The PDK used here is IHP SG13G2 with a modified .lib file: the timing, capacitance and power values were changed, while the .lef, .gds and wire RC files are unchanged. All results below are for the modified .lib, and differ from what the original PDK gives.

`src/rtl/lzx_cmp_pkg.sv`:
```
// Shared types and constants for the serial nibble-compare controller.
package lzx_cmp_pkg;

  typedef enum logic [1:0] {
    IDLE = 2'd0,
    RUN  = 2'd1,
    DONE = 2'd2
  } state_t;

  // Cascade encoding, ordered {g,e,l}
  localparam logic [2:0] CASC_GT = 3'b100;
  localparam logic [2:0] CASC_EQ = 3'b010;
  localparam logic [2:0] CASC_LT = 3'b001;

  typedef struct packed {
    logic g;
    logic e;
    logic l;
  } casc_t;

  // Stage counter width; a single-nibble word still needs one bit
  function automatic int unsigned cnt_width(input int unsigned nib);
    return (nib > 1) ? int'($clog2(nib)) : 1;
  endfunction

endpackage

```
`src/rtl/lzx_serial_cmp_ctrl_if.sv`:
```
// Requester-side start/done handshake and operand/result bundle.
interface lzx_serial_cmp_ctrl_if #(
  parameter int unsigned WIDTH = 16
);
  logic             start;
  logic [WIDTH-1:0] a;
  logic [WIDTH-1:0] b;
  logic             in_g;
  logic             in_e;
  logic             in_l;
  logic             busy;
  logic             done;
  logic             res_gt;
  logic             res_eq;
  logic             res_lt;

  modport master (
    output start, a, b, in_g, in_e, in_l,
    input  busy, done, res_gt, res_eq, res_lt
  );

  modport slave (
    input  start, a, b, in_g, in_e, in_l,
    output busy, done, res_gt, res_eq, res_lt
  );
endinterface

```
`src/rtl/lzx_74HC85.sv`:
```
// 4-bit magnitude comparator with cascade inputs (74HC85 truth table).
module lzx_74HC85 (
  input  logic [3:0] a,
  input  logic [3:0] b,
  input  logic       ia_g,
  input  logic       ia_e,
  input  logic       ia_l,
  output logic       qa_g_c,
  output logic       qa_e_c,
  output logic       qa_l_c
);

  // Unequal nibble overrides the cascade; equal nibble follows the 74HC85 cascade rows
  always_comb begin
    qa_g_c = 1'b0;
    qa_e_c = 1'b0;
    qa_l_c = 1'b0;
    if (a > b) begin
      qa_g_c = 1'b1;
    end else if (a < b) begin
      qa_l_c = 1'b1;
    end else begin
      qa_g_c = ~ia_e & ~ia_l;
      qa_e_c = ia_e;
      qa_l_c = ~ia_e & ~ia_g;
    end
  end

endmodule

```
`src/rtl/lzx_serial_cmp_ctrl.sv`:
```
// Sequences one 4-bit comparator over a WIDTH-bit word pair, LSB nibble first,
// chaining each stage's result into the next stage's cascade inputs.
module lzx_serial_cmp_ctrl
  import lzx_cmp_pkg::*;
#(
  parameter int unsigned WIDTH = 16
) (
  input  logic                 clk,
  input  logic                 rst_n,
  lzx_serial_cmp_ctrl_if.slave bus
);

  localparam int unsigned NIB   = WIDTH / 4;
  localparam int unsigned CNT_W = cnt_width(NIB);
  localparam logic [CNT_W-1:0] CNT_LAST = CNT_W'(NIB - 1);

  state_t           state_q, state_d;
  logic [WIDTH-1:0] a_q, a_d;
  logic [WIDTH-1:0] b_q, b_d;
  casc_t            casc_q, casc_d;
  logic [CNT_W-1:0] cnt_q, cnt_d;
  casc_t            res_q, res_d;
  logic             busy_q, busy_d;
  logic             done_q, done_d;

  logic [3:0]       nib_a;
  logic [3:0]       nib_b;
  logic             cmp_g, cmp_e, cmp_l;
  casc_t            cmp_out;

  // Nibble mux into the shared comparator
  assign nib_a   = a_q[{cnt_q, 2'b00} +: 4];
  assign nib_b   = b_q[{cnt_q, 2'b00} +: 4];
  assign cmp_out = {cmp_g, cmp_e, cmp_l};

  lzx_74HC85 u_cmp (
    .a      (nib_a),
    .b      (nib_b),
    .ia_g   (casc_q.g),
    .ia_e   (casc_q.e),
    .ia_l   (casc_q.l),
    .qa_g_c (cmp_g),
    .qa_e_c (cmp_e),
    .qa_l_c (cmp_l)
  );

  always_ff @(posedge clk or negedge rst_n) begin
    if (!rst_n) begin
      state_q <= IDLE;
      a_q     <= '0;
      b_q     <= '0;
      casc_q  <= '0;
      cnt_q   <= '0;
      res_q   <= '0;
      busy_q  <= 1'b0;
      done_q  <= 1'b0;
    end else begin
      state_q <= state_d;
      a_q     <= a_d;
      b_q     <= b_d;
      casc_q  <= casc_d;
      cnt_q   <= cnt_d;
      res_q   <= res_d;
      busy_q  <= busy_d;
      done_q  <= done_d;
    end
  end

  // Next state; busy/done/res are computed one edge ahead so the outputs are registered
  always_comb begin
    state_d = state_q;
    a_d     = a_q;
    b_d     = b_q;
    casc_d  = casc_q;
    cnt_d   = cnt_q;
    res_d   = res_q;
    busy_d  = busy_q;
    done_d  = 1'b0;

    unique case (state_q)
      IDLE: begin
        if (bus.start) begin
          state_d = RUN;
          a_d     = bus.a;
          b_d     = bus.b;
          casc_d  = {bus.in_g, bus.in_e, bus.in_l};
          cnt_d   = '0;
          res_d   = '0;
          busy_d  = 1'b1;
        end
      end
      RUN: begin
        casc_d = cmp_out;
        if (cnt_q == CNT_LAST) begin
          state_d = DONE;
          res_d   = cmp_out;
          cnt_d   = '0;
          busy_d  = 1'b0;
          done_d  = 1'b1;
        end else begin
          cnt_d = cnt_q + CNT_W'(1);
        end
      end
      DONE: begin
        state_d = IDLE;
      end
      default: begin
        state_d = IDLE;
        busy_d  = 1'b0;
      end
    endcase
  end

  assign bus.busy   = busy_q;
  assign bus.done   = done_q;
  assign bus.res_gt = res_q.g;
  assign bus.res_eq = res_q.e;
  assign bus.res_lt = res_q.l;

endmodule
```
`src/flat_wrapper.sv`:
```
// flat-port wrapper written by rule: the top's interface ports become plain ports
module lzx_serial_cmp_ctrl_flat import lzx_cmp_pkg::*;
#(
  parameter int unsigned WIDTH = 16
)
  (clk, rst_n, bus_start, bus_a, bus_b, bus_in_g, bus_in_e, bus_in_l, bus_busy, bus_done, bus_res_gt, bus_res_eq, bus_res_lt);
  lzx_serial_cmp_ctrl_if #(.WIDTH(WIDTH)) bus_i ();
  input  logic clk;
  input  logic rst_n;
  input wire logic [$bits(bus_i.start)-1:0] bus_start;
  input wire logic [$bits(bus_i.a)-1:0] bus_a;
  input wire logic [$bits(bus_i.b)-1:0] bus_b;
  input wire logic [$bits(bus_i.in_g)-1:0] bus_in_g;
  input wire logic [$bits(bus_i.in_e)-1:0] bus_in_e;
  input wire logic [$bits(bus_i.in_l)-1:0] bus_in_l;
  output wire logic [$bits(bus_i.busy)-1:0] bus_busy;
  output wire logic [$bits(bus_i.done)-1:0] bus_done;
  output wire logic [$bits(bus_i.res_gt)-1:0] bus_res_gt;
  output wire logic [$bits(bus_i.res_eq)-1:0] bus_res_eq;
  output wire logic [$bits(bus_i.res_lt)-1:0] bus_res_lt;
  assign bus_i.start = bus_start;
  assign bus_i.a = bus_a;
  assign bus_i.b = bus_b;
  assign bus_i.in_g = bus_in_g;
  assign bus_i.in_e = bus_in_e;
  assign bus_i.in_l = bus_in_l;
  assign bus_busy = bus_i.busy;
  assign bus_done = bus_i.done;
  assign bus_res_gt = bus_i.res_gt;
  assign bus_res_eq = bus_i.res_eq;
  assign bus_res_lt = bus_i.res_lt;
  lzx_serial_cmp_ctrl #(.WIDTH(WIDTH)) u_core (.clk(clk), .rst_n(rst_n), .bus(bus_i));
endmodule
```
`config.mk`:
```
export PLATFORM = ihp-sg13g2
export DESIGN_NAME = lzx_serial_cmp_ctrl_flat
export DESIGN_NICKNAME = d
export VERILOG_FILES = /design/src/rtl/lzx_cmp_pkg.sv /design/src/rtl/lzx_serial_cmp_ctrl_if.sv /design/src/rtl/lzx_74HC85.sv /design/src/rtl/lzx_serial_cmp_ctrl.sv /design/src/flat_wrapper.sv
export SDC_FILE = /design/constraint.sdc
export NUM_CORES = 1
export LEC_CHECK = 0
export BUFFER_PORTS_ARGS = -buffer_cell sg13g2_buf_4
export CORE_MARGIN = 25
export CORE_UTILIZATION = 45
export CTS_CLUSTER_SIZE = 6
export DETAILED_ROUTE_END_ITERATION = 8
export LIB_FILES = /design/modified/sg13g2_stdcell_typ_1p20V_25C.lib
export PLACE_DENSITY = 0.68
export SYNTH_ARGS = -nofsm -noshare
export SYNTH_HDL_FRONTEND = slang
export SYNTH_HIERARCHICAL = 1
export SYNTH_SLANG_ARGS = --single-unit
```
`constraint.sdc`:
```
create_clock -name clk -period 1.3 [get_ports clk]
set_input_delay 0.26 -clock clk [delete_from_list [all_inputs] [get_ports clk]]
set_output_delay 0.26 -clock clk [all_outputs]
set_load 0.01 [all_outputs]
```
`ihp-sg13g2_excerpts/config.mk`:
```
# From ihp-sg13g2/config.mk (excerpt)
# A value set with ?= is a default, which the design's own settings replace.
export DONT_USE_CELLS += \
sg13g2_lgcp_1 \
sg13g2_sighold \
sg13g2_slgcp_1 \
sg13g2_dfrbp_2
export CORE_MARGIN ?= 17.5
export PLACE_DENSITY ?= 0.65
export MIN_ROUTING_LAYER    ?= Metal2
export MAX_ROUTING_LAYER    ?= Metal5
```
`ihp-sg13g2_excerpts/tech.lef`:
```
# From ihp-sg13g2/lef/sg13g2_tech.lef (excerpt)
LAYER Metal2
  TYPE ROUTING ;
  DIRECTION VERTICAL ;
  PITCH 0.48 ;
  WIDTH 0.20 ;
END Metal2
LAYER Metal3
  TYPE ROUTING ;
  DIRECTION HORIZONTAL ;
  PITCH 0.42 ;
  WIDTH 0.20 ;
END Metal3
LAYER Metal4
  TYPE ROUTING ;
  DIRECTION VERTICAL ;
  PITCH 0.48 ;
  WIDTH 0.20 ;
END Metal4
LAYER Metal5
  TYPE ROUTING ;
  DIRECTION HORIZONTAL ;
  PITCH 0.42 ;
  WIDTH 0.20 ;
END Metal5
# From ihp-sg13g2/lef/sg13g2_stdcell.lef (excerpt)
SITE CoreSite
  CLASS CORE ;
  SIZE 0.48 BY 3.78 ;
END CoreSite
```
`ihp-sg13g2_excerpts/setRC.tcl`:
```
# From ihp-sg13g2/setRC.tcl (excerpt)
# kohm/um and pF/um, for estimates until the routed wires are extracted.
set_layer_rc -layer Metal2 -resistance 2.53519E-03 -capacitance 1.69121E-04
set_layer_rc -layer Metal3 -resistance 1.54329E-03 -capacitance 1.82832E-04
set_layer_rc -layer Metal4 -resistance 6.31424E-04 -capacitance 1.66454E-04
set_layer_rc -layer Metal5 -resistance 6.84051E-04 -capacitance 8.57431E-05
set_wire_rc -signal -resistance 2.07259E-03 -capacitance 1.73072E-04
set_wire_rc -clock -resistance 2.48603E-03 -capacitance 1.44812E-04
```
`ihp-sg13g2_excerpts/modified/cells.lib`:
```
/* modified .lib: these are not the original PDK's values */
/* An excerpt, not the whole library; the values are the modified ones that the flow read. It holds,
   for a selection of cell families, the type with the most total area after synthesis (run 1). Some
   cells of the worst setup path after synthesis (run 1) are included. Delay tables are given for
   some arcs of that path, cut to the rows and columns near its slews and loads. Where several
   tables fit an arc's edges, the slowest sets its delay; tables that set no delay on this path are
   left out. Further tables are examples, with their first few index points only. Other cells,
   attributes and tables are omitted. */
/* /design/modified/sg13g2_stdcell_typ_1p20V_25C.lib (modified) */
library (sg13g2_stdcell_typ_1p20V_25C) {
  delay_model : table_lookup;
  capacitive_load_unit (1,pf);
  leakage_power_unit : "1pW";
  time_unit : "1ns";
  voltage_unit : "1V";
  input_threshold_pct_fall : 50;
  input_threshold_pct_rise : 50;
  nom_voltage : 1.2;
  output_threshold_pct_fall : 50;
  output_threshold_pct_rise : 50;
  slew_lower_threshold_pct_fall : 20;
  slew_lower_threshold_pct_rise : 20;
  slew_upper_threshold_pct_fall : 80;
  slew_upper_threshold_pct_rise : 80;
  power_lut_template (POWER_7x7ds1) {
    variable_1 : input_transition_time;
    variable_2 : total_output_net_capacitance;
  }
  lu_table_template (TIMING_DELAY_7x7ds1) {
    variable_1 : input_net_transition;
    variable_2 : total_output_net_capacitance;
  }
  power_lut_template (passive_POWER_7x1ds1) {
    variable_1 : input_transition_time;
  }
  cell (sg13g2_a21o_1) {
    area : 12.7008;
    pin (X) {
      direction : "output";
      function : "((A1*A2)+B1)";
      timing () {
        related_pin : "B1";
        timing_sense : positive_unate;
        timing_type : combinational;
        when : "(A1 * !A2)";
        cell_rise (TIMING_DELAY_7x7ds1) {
          index_1 ("0.0186, 0.0966");
          index_2 ("0.001, 0.0234");
          values ( \
            "0.0327942, 0.0738928", \
            "0.0539081, 0.0959741" \
          );
        }
      }
    }
    pin (A1) {
      direction : "input";
      capacitance : 0.00345133;
    }
    pin (A2) {
      direction : "input";
      capacitance : 0.00356532;
    }
    pin (B1) {
      direction : "input";
      capacitance : 0.00334217;
    }
  }
  cell (sg13g2_a22oi_1) {
    area : 10.8486;
    cell_leakage_power : 101.371;
    pin (Y) {
      direction : "output";
      function : "!((A1*A2)+(B1*B2))";
    }
    pin (A1) {
      direction : "input";
      capacitance : 0.00394158;
    }
    pin (A2) {
      direction : "input";
      capacitance : 0.00393153;
    }
    pin (B1) {
      direction : "input";
      capacitance : 0.00385809;
    }
    pin (B2) {
      direction : "input";
      capacitance : 0.00382955;
    }
  }
  cell (sg13g2_and2_1) {
    area : 9.072;
    cell_leakage_power : 82.566;
    pin (X) {
      direction : "output";
      function : "(A*B)";
      timing () {
        related_pin : "A";
        timing_sense : positive_unate;
        timing_type : combinational;
        cell_rise (TIMING_DELAY_7x7ds1) {
          index_1 ("0.0186, 0.0966");
          index_2 ("0.001, 0.0234, 0.039");
          values ( \
            "0.0457453, 0.0932066, 0.123362", \
            "0.0679562, 0.116089, 0.146192" \
          );
        }
      }
    }
    pin (A) {
      direction : "input";
      capacitance : 0.00300022;
    }
    pin (B) {
      direction : "input";
      capacitance : 0.00299262;
    }
  }
  cell (sg13g2_buf_1) {
    area : 7.2576;
    pin (X) {
      direction : "output";
      function : "A";
      timing () {
        related_pin : "A";
        timing_sense : positive_unate;
        timing_type : combinational;
        cell_rise (TIMING_DELAY_7x7ds1) {
          index_1 ("0.0186, 0.0966");
          index_2 ("0.0648, 0.108");
          values ( \
            "0.152341, 0.23164", \
            "0.174695, 0.254116" \
          );
        }
      }
    }
    pin (A) {
      direction : "input";
      capacitance : 0.0024671;
    }
  }
  cell (sg13g2_buf_8) {
    area : 23.5872;
    cell_leakage_power : 436.395;
    pin (X) {
      direction : "output";
      function : "A";
    }
    pin (A) {
      direction : "input";
      capacitance : 0.0093367;
    }
  }
  cell (sg13g2_dfrbpq_1) {
    area : 48.9888;
    cell_leakage_power : 229.732;
    pin (Q) {
      direction : "output";
      function : "IQ";
      timing () {
        related_pin : "CLK";
        timing_sense : non_unate;
        timing_type : rising_edge;
        cell_rise (TIMING_DELAY_7x7ds1) {
          index_1 ("0.0186, 0.0966, 0.174");
          index_2 ("0.001, 0.0234");
          values ( \
            "0.146933, 0.208263", \
            "0.18225, 0.24412", \
            "0.206379, 0.268135" \
          );
        }
      }
    }
    pin (CLK) {
      direction : "input";
      capacitance : 0.00249271;
      internal_power () {
        rise_power (passive_POWER_7x1ds1) {
          index_1 ("0.0186, 0.0966");
          values ( \
            "0.0125934, 0.012153" \
          );
        }
      }
    }
    pin (D) {
      direction : "input";
      capacitance : 0.00127766;
    }
    pin (RESET_B) {
      direction : "input";
      capacitance : 0.00457799;
    }
    ff (IQ,IQN) {
      clear : "RESET_B'";
      clocked_on : "CLK";
      next_state : "D";
    }
  }
  cell (sg13g2_inv_1) {
    area : 5.4432;
    cell_leakage_power : 42.2121;
    pin (Y) {
      direction : "output";
      function : "!(A)";
      timing () {
        related_pin : "A";
        timing_sense : negative_unate;
        timing_type : combinational;
        cell_rise (TIMING_DELAY_7x7ds1) {
          index_1 ("0.0186, 0.0966");
          index_2 ("0.001, 0.0234");
          values ( \
            "0.0108993, 0.0449954", \
            "0.0211117, 0.0675109" \
          );
        }
      }
    }
    pin (A) {
      direction : "input";
      capacitance : 0.00346961;
    }
  }
  cell (sg13g2_mux2_1) {
    area : 18.144;
    cell_leakage_power : 128.096;
    pin (X) {
      direction : "output";
      function : "(!S*A0)+(S*A1)";
      internal_power () {
        related_pin : "S";
        rise_power (POWER_7x7ds1) {
          index_1 ("0.0186, 0.0966, 0.174");
          index_2 ("0.001, 0.0234");
          values ( \
            "0.00599067, 0.00624186", \
            "0.00593038, 0.00616884", \
            "0.00590979, 0.00610152" \
          );
        }
      }
    }
    pin (A0) {
      direction : "input";
      capacitance : 0.00280836;
    }
    pin (A1) {
      direction : "input";
      capacitance : 0.00291346;
    }
    pin (S) {
      direction : "input";
      capacitance : 0.00510081;
    }
  }
  cell (sg13g2_mux4_1) {
    area : 38.1024;
    pin (X) {
      direction : "output";
      function : "(A0*(!S0*!S1))+(A1*(S0*!S1))+(A2*(!S0*S1))+(A3*(S0*S1))";
      timing () {
        related_pin : "S0";
        timing_sense : negative_unate;
        timing_type : combinational;
        when : "(A2 * !A3 * S1)";
        cell_fall (TIMING_DELAY_7x7ds1) {
          index_1 ("0.174, 0.3294, 0.6408");
          index_2 ("0.001, 0.0234");
          values ( \
            "0.137633, 0.180412", \
            "0.157329, 0.200007", \
            "0.186756, 0.229575" \
          );
        }
      }
    }
    pin (A0) {
      direction : "input";
      capacitance : 0.00281022;
    }
    pin (A1) {
      direction : "input";
      capacitance : 0.00278734;
    }
    pin (A2) {
      direction : "input";
      capacitance : 0.00280886;
    }
    pin (A3) {
      direction : "input";
      capacitance : 0.00287124;
    }
    pin (S0) {
      direction : "input";
      capacitance : 0.00833127;
    }
    pin (S1) {
      direction : "input";
      capacitance : 0.00506823;
    }
  }
  cell (sg13g2_nand3_1) {
    area : 9.072;
    cell_leakage_power : 66.2604;
    pin (Y) {
      direction : "output";
      function : "!(A*B*C)";
    }
    pin (A) {
      direction : "input";
      capacitance : 0.00285097;
    }
    pin (B) {
      direction : "input";
      capacitance : 0.0029794;
    }
    pin (C) {
      direction : "input";
      capacitance : 0.00294938;
    }
  }
  cell (sg13g2_nand4_1) {
    area : 10.8864;
    pin (Y) {
      direction : "output";
      function : "!(A*B*C*D)";
      timing () {
        related_pin : "B";
        timing_sense : negative_unate;
        timing_type : combinational;
        cell_fall (TIMING_DELAY_7x7ds1) {
          index_1 ("0.0186, 0.0966");
          index_2 ("0.001, 0.0234");
          values ( \
            "0.0484318, 0.169455", \
            "0.0660311, 0.191233" \
          );
        }
      }
    }
    pin (A) {
      direction : "input";
      capacitance : 0.00284232;
    }
    pin (B) {
      direction : "input";
      capacitance : 0.00298024;
    }
    pin (C) {
      direction : "input";
      capacitance : 0.00299878;
    }
    pin (D) {
      direction : "input";
      capacitance : 0.00296935;
    }
  }
  cell (sg13g2_nor2_1) {
    area : 7.2576;
    cell_leakage_power : 63.8511;
    pin (Y) {
      direction : "output";
      function : "!(A+B)";
    }
    pin (A) {
      direction : "input";
      capacitance : 0.00304068;
    }
    pin (B) {
      direction : "input";
      capacitance : 0.00291906;
    }
  }
  cell (sg13g2_nor3_2) {
    area : 16.3296;
    pin (Y) {
      direction : "output";
      function : "!(A+B+C)";
      timing () {
        related_pin : "C";
        timing_sense : negative_unate;
        timing_type : combinational;
        cell_rise (TIMING_DELAY_7x7ds1) {
          index_1 ("0.0186, 0.0966, 0.174, 0.3294");
          index_2 ("0.001, 0.0468");
          values ( \
            "0.0425941, 0.233244", \
            "0.0639652, 0.260212", \
            "0.0770878, 0.288372", \
            "0.095117, 0.342983" \
          );
        }
      }
    }
    pin (A) {
      direction : "input";
      capacitance : 0.00575969;
    }
    pin (B) {
      direction : "input";
      capacitance : 0.0057518;
    }
    pin (C) {
      direction : "input";
      capacitance : 0.00557185;
    }
  }
  cell (sg13g2_o21ai_1) {
    area : 9.072;
    cell_leakage_power : 63.32;
    pin (Y) {
      direction : "output";
      function : "!((A1+A2)*B1)";
      timing () {
        related_pin : "B1";
        timing_sense : negative_unate;
        timing_type : combinational;
        when : "(!A1 * A2)";
        cell_rise (TIMING_DELAY_7x7ds1) {
          index_1 ("0.0186, 0.0966");
          index_2 ("0.001, 0.0234, 0.039");
          values ( \
            "0.013892, 0.0550474, 0.08276", \
            "0.0264958, 0.0780457, 0.106361" \
          );
        }
      }
      internal_power () {
        related_pin : "B1";
        rise_power (POWER_7x7ds1) {
          index_1 ("0.0186, 0.0966");
          index_2 ("0.001, 0.0234, 0.039");
          values ( \
            "0.00127734, 0.0016647, 0.00165895", \
            "0.00116167, 0.00148667, 0.00151607" \
          );
        }
      }
    }
    pin (A1) {
      direction : "input";
      capacitance : 0.00340527;
    }
    pin (A2) {
      direction : "input";
      capacitance : 0.00337401;
    }
    pin (B1) {
      direction : "input";
      capacitance : 0.00324173;
    }
  }
  cell (sg13g2_xnor2_1) {
    area : 14.5152;
    cell_leakage_power : 173.343;
    pin (Y) {
      direction : "output";
      function : "!(A^B)";
      timing () {
        related_pin : "A";
        timing_sense : non_unate;
        timing_type : combinational;
        cell_rise (TIMING_DELAY_7x7ds1) {
          index_1 ("0.0186, 0.0966");
          index_2 ("0.001, 0.0234");
          values ( \
            "0.0391652, 0.134219", \
            "0.0589952, 0.15738" \
          );
        }
      }
    }
    pin (A) {
      direction : "input";
      capacitance : 0.00550935;
    }
    pin (B) {
      direction : "input";
      capacitance : 0.00498654;
    }
  }
}
```
Results with the modified .lib:
## Use of the excerpt's cells after synthesis (run 1)

Instances and area:

| cell | number | total area (sq um) |
|---|---|---|
| dfrbpq_1 | 44 | 2155.5 |
| mux2_1 | 32 | 580.6 |
| mux4_1 | 8 | 304.8 |
| o21ai_1 | 15 | 136.1 |
| buf_8 | 3 | 70.8 |
| a22oi_1 | 6 | 65.1 |
| xnor2_1 | 4 | 58.1 |
| inv_1 | 6 | 32.7 |
| buf_1 | 4 | 29.0 |
| and2_1 | 3 | 27.2 |
| nand3_1 | 3 | 27.2 |
| nand4_1 | 2 | 21.8 |
| nor2_1 | 3 | 21.8 |
| nor3_2 | 1 | 16.3 |
| a21o_1 | 1 | 12.7 |
| types not in the excerpt (9) | 17 | 217.7 |
| total | 152 | 3777.4 |

## Slew, load and delay along the worst setup path after synthesis (run 1)

No wires, ideal clock.

- Path kind: register -> register
- Launch clock arrival: 0.0000 ns

Arcs:

| cell | timing arc | transitions | slew at the input (ns) | output load (pF) | cell delay (ns) |
|---|---|---|---|---|---|
| dfrbpq_1 | CLK->Q | rise->rise | 0.0000 | 0.0086 | 0.1593 |
| buf_1 | A->X | rise->rise | 0.0436 | 0.0875 | 0.2013 |
| mux4_1 | S0->X | rise->fall | 0.2393 | 0.0093 | 0.1618 |
| xnor2_1 | A->Y | fall->rise | 0.0323 | 0.0062 | 0.0646 |
| nand4_1 | B->Y | rise->fall | 0.0598 | 0.0118 | 0.1172 |
| nor3_2 | C->Y | fall->rise | 0.1132 | 0.0034 | 0.0773 |
| a21o_1 | B1->X | rise->rise | 0.0673 | 0.0068 | 0.0568 |
| nand3_1 | A->Y | rise->fall | 0.0268 | 0.0032 | 0.0407 |
| o21ai_1 | B1->Y | fall->rise | 0.0402 | 0.0013 | 0.0179 |

- Arrival time: 0.8970 ns
- Required time: 1.1891 ns
- Setup slack: 0.2922 ns

Results with the modified .lib:
==> results.sh, run 1 <==
export IMPL_dpl_instance_area_sq_um=4380
export IMPL_finalSetupViolations=0
export IMPL_post_place_cells=205
export IMPL_cp_slowest_cell="dfrbpq_1"
export IMPL_insertion_delay_ns=0.14
export IMPL_hold_path_class="in -> reg"
export IMPL_synth_warnings=5
export IMPL_core_sq_um=7890
export IMPL_syn_area_sq_um=3780
export IMPL_grt_pass1_wl_mm=10.3
export IMPL_clkPwrFrac=0.096
export IMPL_reg2reg_slack_ns=0.26
export IMPL_syn_to_final_growth_pct=20.2
export IMPL_endpoint_kind="flip-flop"
export IMPL_taps=0
export IMPL_drt_first_pass_iters=4
export IMPL_antenna_found_initial=0
export IMPL_n_fill_cell=413
export IMPL_io_buffer_count=42
export IMPL_clk_pin_slew_ns=0.03
export IMPL_ff_latch_area_sq_um=2160
export IMPL_routabilityCongestion=0.520
export IMPL_cap_violations=0
export IMPL_numCtsBuffers=9
export IMPL_num_rows=23
export IMPL_maxSlewViolCount=0
export IMPL_fin_crit_sh=0.803
export IMPL_p_int_uw=4220
export IMPL_tritoncts="done"
export IMPL_vias=1385
export IMPL_num_io_pins=43
export IMPL_cts_root_buf="buf_4"
export IMPL_initial_core_util=0.479
export IMPL_clock_path_buffers=2
export IMPL_p_switching_uw=1350
export IMPL_max_slew_margin_rel=0.925
export IMPL_clock_fmax_mhz=958
export IMPL_cp_max_fo=7
export IMPL_wl_metal3_mm=3.03
export IMPL_switching_share=0.242
export IMPL_via_per_inst=6.35
export IMPL_run_status="complete, no violations"
export IMPL_cts_repair_resized=0
export IMPL_wl_metal2_mm=3.70
export IMPL_nets=254
export IMPL_fin_worst_skew_ns=0.00382
export IMPL_p_leak_uw=0.182
export IMPL_wirelength_mm=6.79
export IMPL_first_global_vias=1490
export IMPL_layout_cells_non_filler=218
export IMPL_ys_seq_area_frac=0.571
export IMPL_fp_dieArea_sq_um=20100
export IMPL_drt_iter0_markers=59
export IMPL_fin_crit_ns=1.04
export IMPL_synthesis_nets=190
export IMPL_synthCells=152
export IMPL_total_power_uw=5570
export IMPL_cp_start_kind="flip-flop"
export IMPL_crit_reg2reg_launch="u_core/cnt_q[1]"
export IMPL_powerDensity_nw_per_um2=1230
export IMPL_fin_ws_ns=0.256
export IMPL_criticalPathCategory="reg -> reg"
export IMPL_drv_fanout=0
export IMPL_grt_max_degree=9
export IMPL_ys_ff_latch=44
export IMPL_required_ns=1.34
export IMPL_hpwl_mm=5.54
export IMPL_cp_startpoint="u_core/cnt_q[1]"
export IMPL_mostFrequentLayoutCells="buf_4 (51), dfrbpq_1 (44), mux2_1 (32)"
export IMPL_crit_chain="buf_1, mux4_1, xnor2_1, nand4_1, nor3_2, a21o_1, nand3_1, o21ai_1"
export IMPL_drc_errors=0
export IMPL_max_vdd_ir_drop_mv=8.71
export IMPL_cpPeakStageDelay_ns=0.27
export IMPL_grt_overflow_total=0
export IMPL_final_common_cell="buf_4"
export IMPL_rsz0062_at_grt="no"
export IMPL_fin_setup_tns_ns=0
export IMPL_cts_setup_buffers=0
export IMPL_layout_drive_gt1_share=0.266
export IMPL_worst_pin_slew_ns=0.189
export IMPL_die_h_microns=142
export IMPL_multi_input_area_sq_um=1440
export IMPL_n_antenna_cell=0
export IMPL_grtUsageTotal=0.0492
export IMPL_synth_distinct_cells=24
export IMPL_finalInstanceArea_sq_um=4540
export IMPL_clkSinkCount=44
export IMPL_pwr_share_comb=0.292
export IMPL_syn_area_per_cell_sq_um=24.9
export IMPL_cts_hold_buf=0
export IMPL_htree_levels=3
export IMPL_hp_start="bus_b[15]"
export IMPL_wl_metal4_microns=63
export IMPL_finalHoldViolations=0
export IMPL_power_frac_seq=0.612
export IMPL_critPathArrivalTime_ns=1.08
export IMPL_die_x_microns=142
export IMPL_wire_per_inst_microns=31.1
export IMPL_ant_nets=0
export IMPL_dpl_worst_slack_ns=0.260
## power by group through the flow
stage               clock network, uW  logic (uW)  registers, uW
floorplan                           0        1330           3310
global placement                    0        1550           3440
detailed placement                  0        1610           3440
CTS                               553        1620           3420
global route                      612        1790           3470
finish                            537        1620           3410
## cells in the mapped netlist, drive strengths merged
cell type  instances  area [sq um]
nand2              3          21.8
and2               3          27.2
a21o               1          12.7
nand4              2          21.8
nand2b             3          32.7
inv                6          32.7
a21oi              4          36.3
nor2               4          32.7
buf                8           145
nor3               1          16.3
a22oi              6          65.1
nand3              3          27.2
xnor2              4          58.1
nor2b              3          30.8
o21ai             15           136
mux2              34           621
dfrbpq            44          2160
mux4               8           305
## state kept, by name, summed over array words and instances (netlist names)
name,flops
u_core/bus.busy,1
u_core/a_q,16
u_core/state_q,2
u_core/bus.done,1
u_core/casc_q,3
u_core/bus.res_eq,1
u_core/cnt_q,2
u_core/bus.res_gt,1
u_core/bus.res_lt,1
u_core/b_q,16
## logic make-up (layout without fill, tap and decap cells)
family / Yosys count / after routing / synth area share
buffers and inverters: 14 / 80 / 0.0471
AOI/OAI and AO/OA: 26 / 26 / 0.0662
and+or+nand+nor: 22 / 22 / 0.0557
DFF: 44 / 44 / 0.571
muxes: 42 / 42 / 0.245
xor gates and xnor gates: 4 / 4 / 0.0154
## worst max-delay path: cells and delay by family, from the launching register on
family / cells / cell delay [ns]
flip-flops: 1 / 0.27
XOR/XNOR: 1 / 0.08
buffers and inverters: 1 / 0.13
multiplexers: 1 / 0.09
AND/OR/NAND/NOR: 3 / 0.28
AO/OA/AOI/OAI: 2 / 0.09
## stage by stage
step	hold WS, ns	utilization
after floorplan	0.235	-
after global placement	0.241	0.556
after detailed placement	0.241	0.556
after CTS	0.229	0.576
after global routing	0.218	0.576
final	0.235	0.576
## layer usage
metal	share of wire	global-route usage	up-vias
Metal2	0.54	0.126	647
Metal3	0.45	0.0766	12
Metal1	-	-	726
Metal5	0	0	-
Metal4	0.0093	0	0
## layout make-up
class | instances | area share
Sequential cell | 44 | 0.475
Clock buffer | 13 | 0.0352
Inverter | 6 | 0.00719
Timing Repair Buffer | 61 | 0.165
Multi-Input combinational cell | 94 | 0.318
## path summary, 6_finish.rpt
kind,end,depth (start not counted)
setup / recovery,u_core/bus.res_lt,8
hold / removal,u_core/b_q[15],2
setup reg to reg,u_core/bus.res_lt,8
hold reg to reg,u_core/bus.res_gt,2
max in group asynchronous,u_core/bus.busy,3
min in group asynchronous,u_core/a_q[10],1
No activity file was read; power rests on OpenSTA's default activity.
==> inputs of run 2 (changes only) <==
--- a/config.mk
+++ b/config.mk
@@ -11,7 +11,7 @@
 export CTS_CLUSTER_SIZE = 6
 export DETAILED_ROUTE_END_ITERATION = 8
 export LIB_FILES = /design/modified/sg13g2_stdcell_typ_1p20V_25C.lib
-export PLACE_DENSITY = 0.68
+export PLACE_DENSITY = 0.71
 export SYNTH_ARGS = -nofsm -noshare
 export SYNTH_HDL_FRONTEND = slang
 export SYNTH_HIERARCHICAL = 1
==> constraint.sdc (replaced) <==
create_clock -name clk -period 0.9 [get_ports clk]
set_input_delay 0.18 -clock clk [delete_from_list [all_inputs] [get_ports clk]]
set_output_delay 0.18 -clock clk [all_outputs]
set_load 0.01 [all_outputs]
Results with the modified .lib:
==> run 2 against run 1 <==
- critical path depth rose by 1
- first-iteration DRC count rose by 14%
- final cell count rose by 3.7%
- hold slack got worse by 0.081 ns
- sequential power rose by 44%
- clock power rose by 45%
- design area rose by 2.6%
- largest cell class unchanged
- global-route usage rose by 0.091 points
==> results.sh, run 2 (synthesis results as in run 1) <==
export IMPL_clkSinkCount=44
export IMPL_fin_crit_sh=0.999
export IMPL_die_h_microns=142
export IMPL_clock_fmax_mhz=1110
export IMPL_finalSetupViolations=0
export IMPL_run_status="complete, no violations"
export IMPL_vias=1438
export IMPL_drc_errors=0
export IMPL_maxSlewViolCount=0
export IMPL_total_power_uw=8320
export IMPL_syn_to_final_growth_pct=23.3
export IMPL_wl_metal4_microns=234
export IMPL_nets=262
export IMPL_whs_path_depth=2
export IMPL_clkPwrFrac=0.093
export IMPL_mostFrequentLayoutCells="buf_4 (51), dfrbpq_1 (43), mux2_1 (32)"
export IMPL_grtUsagemetal2=0.127
export IMPL_initial_core_util=0.479
export IMPL_p_switching_uw=2010
export IMPL_gr_usage_metal3=0.0789
export IMPL_endpoint_kind="flip-flop"
export IMPL_fp_dieArea_sq_um=20100
export IMPL_wl_metal3_mm=3.08
export IMPL_final_common_cell="buf_4"
export IMPL_wire_per_inst_microns=31.0
export IMPL_cp_max_fo=6
export IMPL_io_buffer_count=42
export IMPL_powerDensity_nw_per_um2=1790
export IMPL_reg2reg_depth=9
export IMPL_fin_worst_skew_ns=0.00285
export IMPL_switching_share=0.242
export IMPL_metal4_usage=0.000700
export IMPL_clock_path_buffers=2
export IMPL_grt_pass1_wl_mm=10.7
export IMPL_wirelength_mm=7.01
export IMPL_taps=0
export IMPL_grt_overflow_total=0
export IMPL_top_usage_layer="Metal2"
export IMPL_hold_path_class="in -> reg"
export IMPL_num_rows=23
export IMPL_insertion_delay_ns=0.14
export IMPL_finalHoldViolations=0
export IMPL_required_ns=0.94
export IMPL_criticalPathCategory="reg -> reg"
export IMPL_drt_first_pass_iters=4
export IMPL_cp_start_kind="flip-flop"
export IMPL_fin_setup_tns_ns=0
export IMPL_fin_crit_ns=0.899
export IMPL_core_sq_um=7890
export IMPL_max_vdd_ir_drop_mv=13.5
export IMPL_die_x_microns=142
export IMPL_largestRegisters="u_core/a_q: 16 flops, u_core/b_q: 16 flops, u_core/casc_q: 3 flops"
export IMPL_grtUsageTotal=0.0501
export IMPL_wl_metal2_mm=3.68
export IMPL_cts_root_buf="buf_4"
export IMPL_grt_max_degree=9
export IMPL_hpwl_mm=5.71
export IMPL_rsz0062_at_grt="yes"
export IMPL_critPathArrivalTime_ns=0.94
export IMPL_n_antenna_cell=0
export IMPL_p_leak_uw=0.179
export IMPL_drt_iter0_markers=67
export IMPL_routabilityCongestion=0.525
export IMPL_finalInstanceArea_sq_um=4660
export IMPL_layout_drive_gt1_share=0.296
export IMPL_ant_nets=0
export IMPL_max_slew_margin_rel=0.927
export IMPL_power_frac_seq=0.590
export IMPL_via_per_inst=6.36
export IMPL_cap_violations=0
export IMPL_first_global_vias=1512
export IMPL_antenna_found_initial=0
export IMPL_dpl_instance_area_sq_um=4450
export IMPL_worst_pin_slew_ns=0.182
export IMPL_pwr_share_comb=0.317
export IMPL_htree_levels=3
export IMPL_tritoncts="done"
export IMPL_num_io_pins=43
export IMPL_numCtsBuffers=9
export IMPL_cts_hold_buf=0
export IMPL_post_place_cells=209
export IMPL_layout_cells_non_filler=226
export IMPL_p_int_uw=6310
export IMPL_clk_pin_slew_ns=0.03
export IMPL_drv_fanout=0
run 2: cell types whose count changed in the layout (fill, tap and decap cells not counted), sizes merged:
cell / previous run / this run
buf: 74 / 82
run 2: final timing paths:
kind                                      to               from  slack [ns]
setup / recovery            u_core/casc_q[0]    u_core/cnt_q[0]      0.0009
hold / removal                 u_core/b_q[0]           bus_b[0]        0.15
setup reg to reg            u_core/casc_q[0]    u_core/cnt_q[0]      0.0009
hold reg to reg            u_core/bus.res_lt  u_core/bus.res_lt        0.24
max in group asynchronous      u_core/a_q[5]              rst_n        0.45
min in group asynchronous    u_core/cnt_q[1]              rst_n        0.21
run 2: timing repair:
item,in CTS,in global routing
setup endpoints to repair,6,6
pin swaps,3,1
gates resized for setup,3,0
hold endpoints to repair,0,0
setup buffers,1,3
run 2: cell type report:
| type | count | area (sq um) |
|---|---|---|
| Multi-Input combinational cell | 94 | 1440 |
| Inverter | 6 | 32.7 |
| Timing Repair Buffer | 69 | 865 |
| Clock buffer | 13 | 160 |
| Sequential cell | 44 | 2160 |
| Fill cell | 398 | 3230 |
run 2: worst max-delay path: stages (launching register included):
cell and delay [ns]:
dfrbpq_2 0.19, buf_8 0.06, mux4_1 0.12, xnor2_1 0.07
buf_1 0.06, nand4_1 0.07, buf_2 0.06, a21o_1 0.07
a22oi_1 0.06, o21ai_1 0.03
run 2: through the flow:
step	util	worst slack [ns]	hold slack, ns
2_1_floorplan	-	0.0142	0.235
3_3_place_gp	0.564	0.0124	0.237
3_5_place_dp	0.564	-0.0270	0.237
4_1_cts	0.588	0.00596	0.147
5_1_grt	0.591	-0.0539	0.137
6_report	0.591	0.000884	0.154
run 2: metal layers:
metal / vias up / part of all wire
Metal5: - / 0.0011
Metal4: 2 / 0.033
Metal3: 34 / 0.44
Metal2: 657 / 0.53
Metal1: 745 / -
run 2: power by group through the flow:
stage               combinational, uW  sequential [uW]  clock [uW]
floorplan                        1930             4780           0
global placement                 2350             4930           0
detailed placement               2470             4930           0
CTS                              2550             4930         798
global route                     2910             5000         870
finish                           2640             4910         777
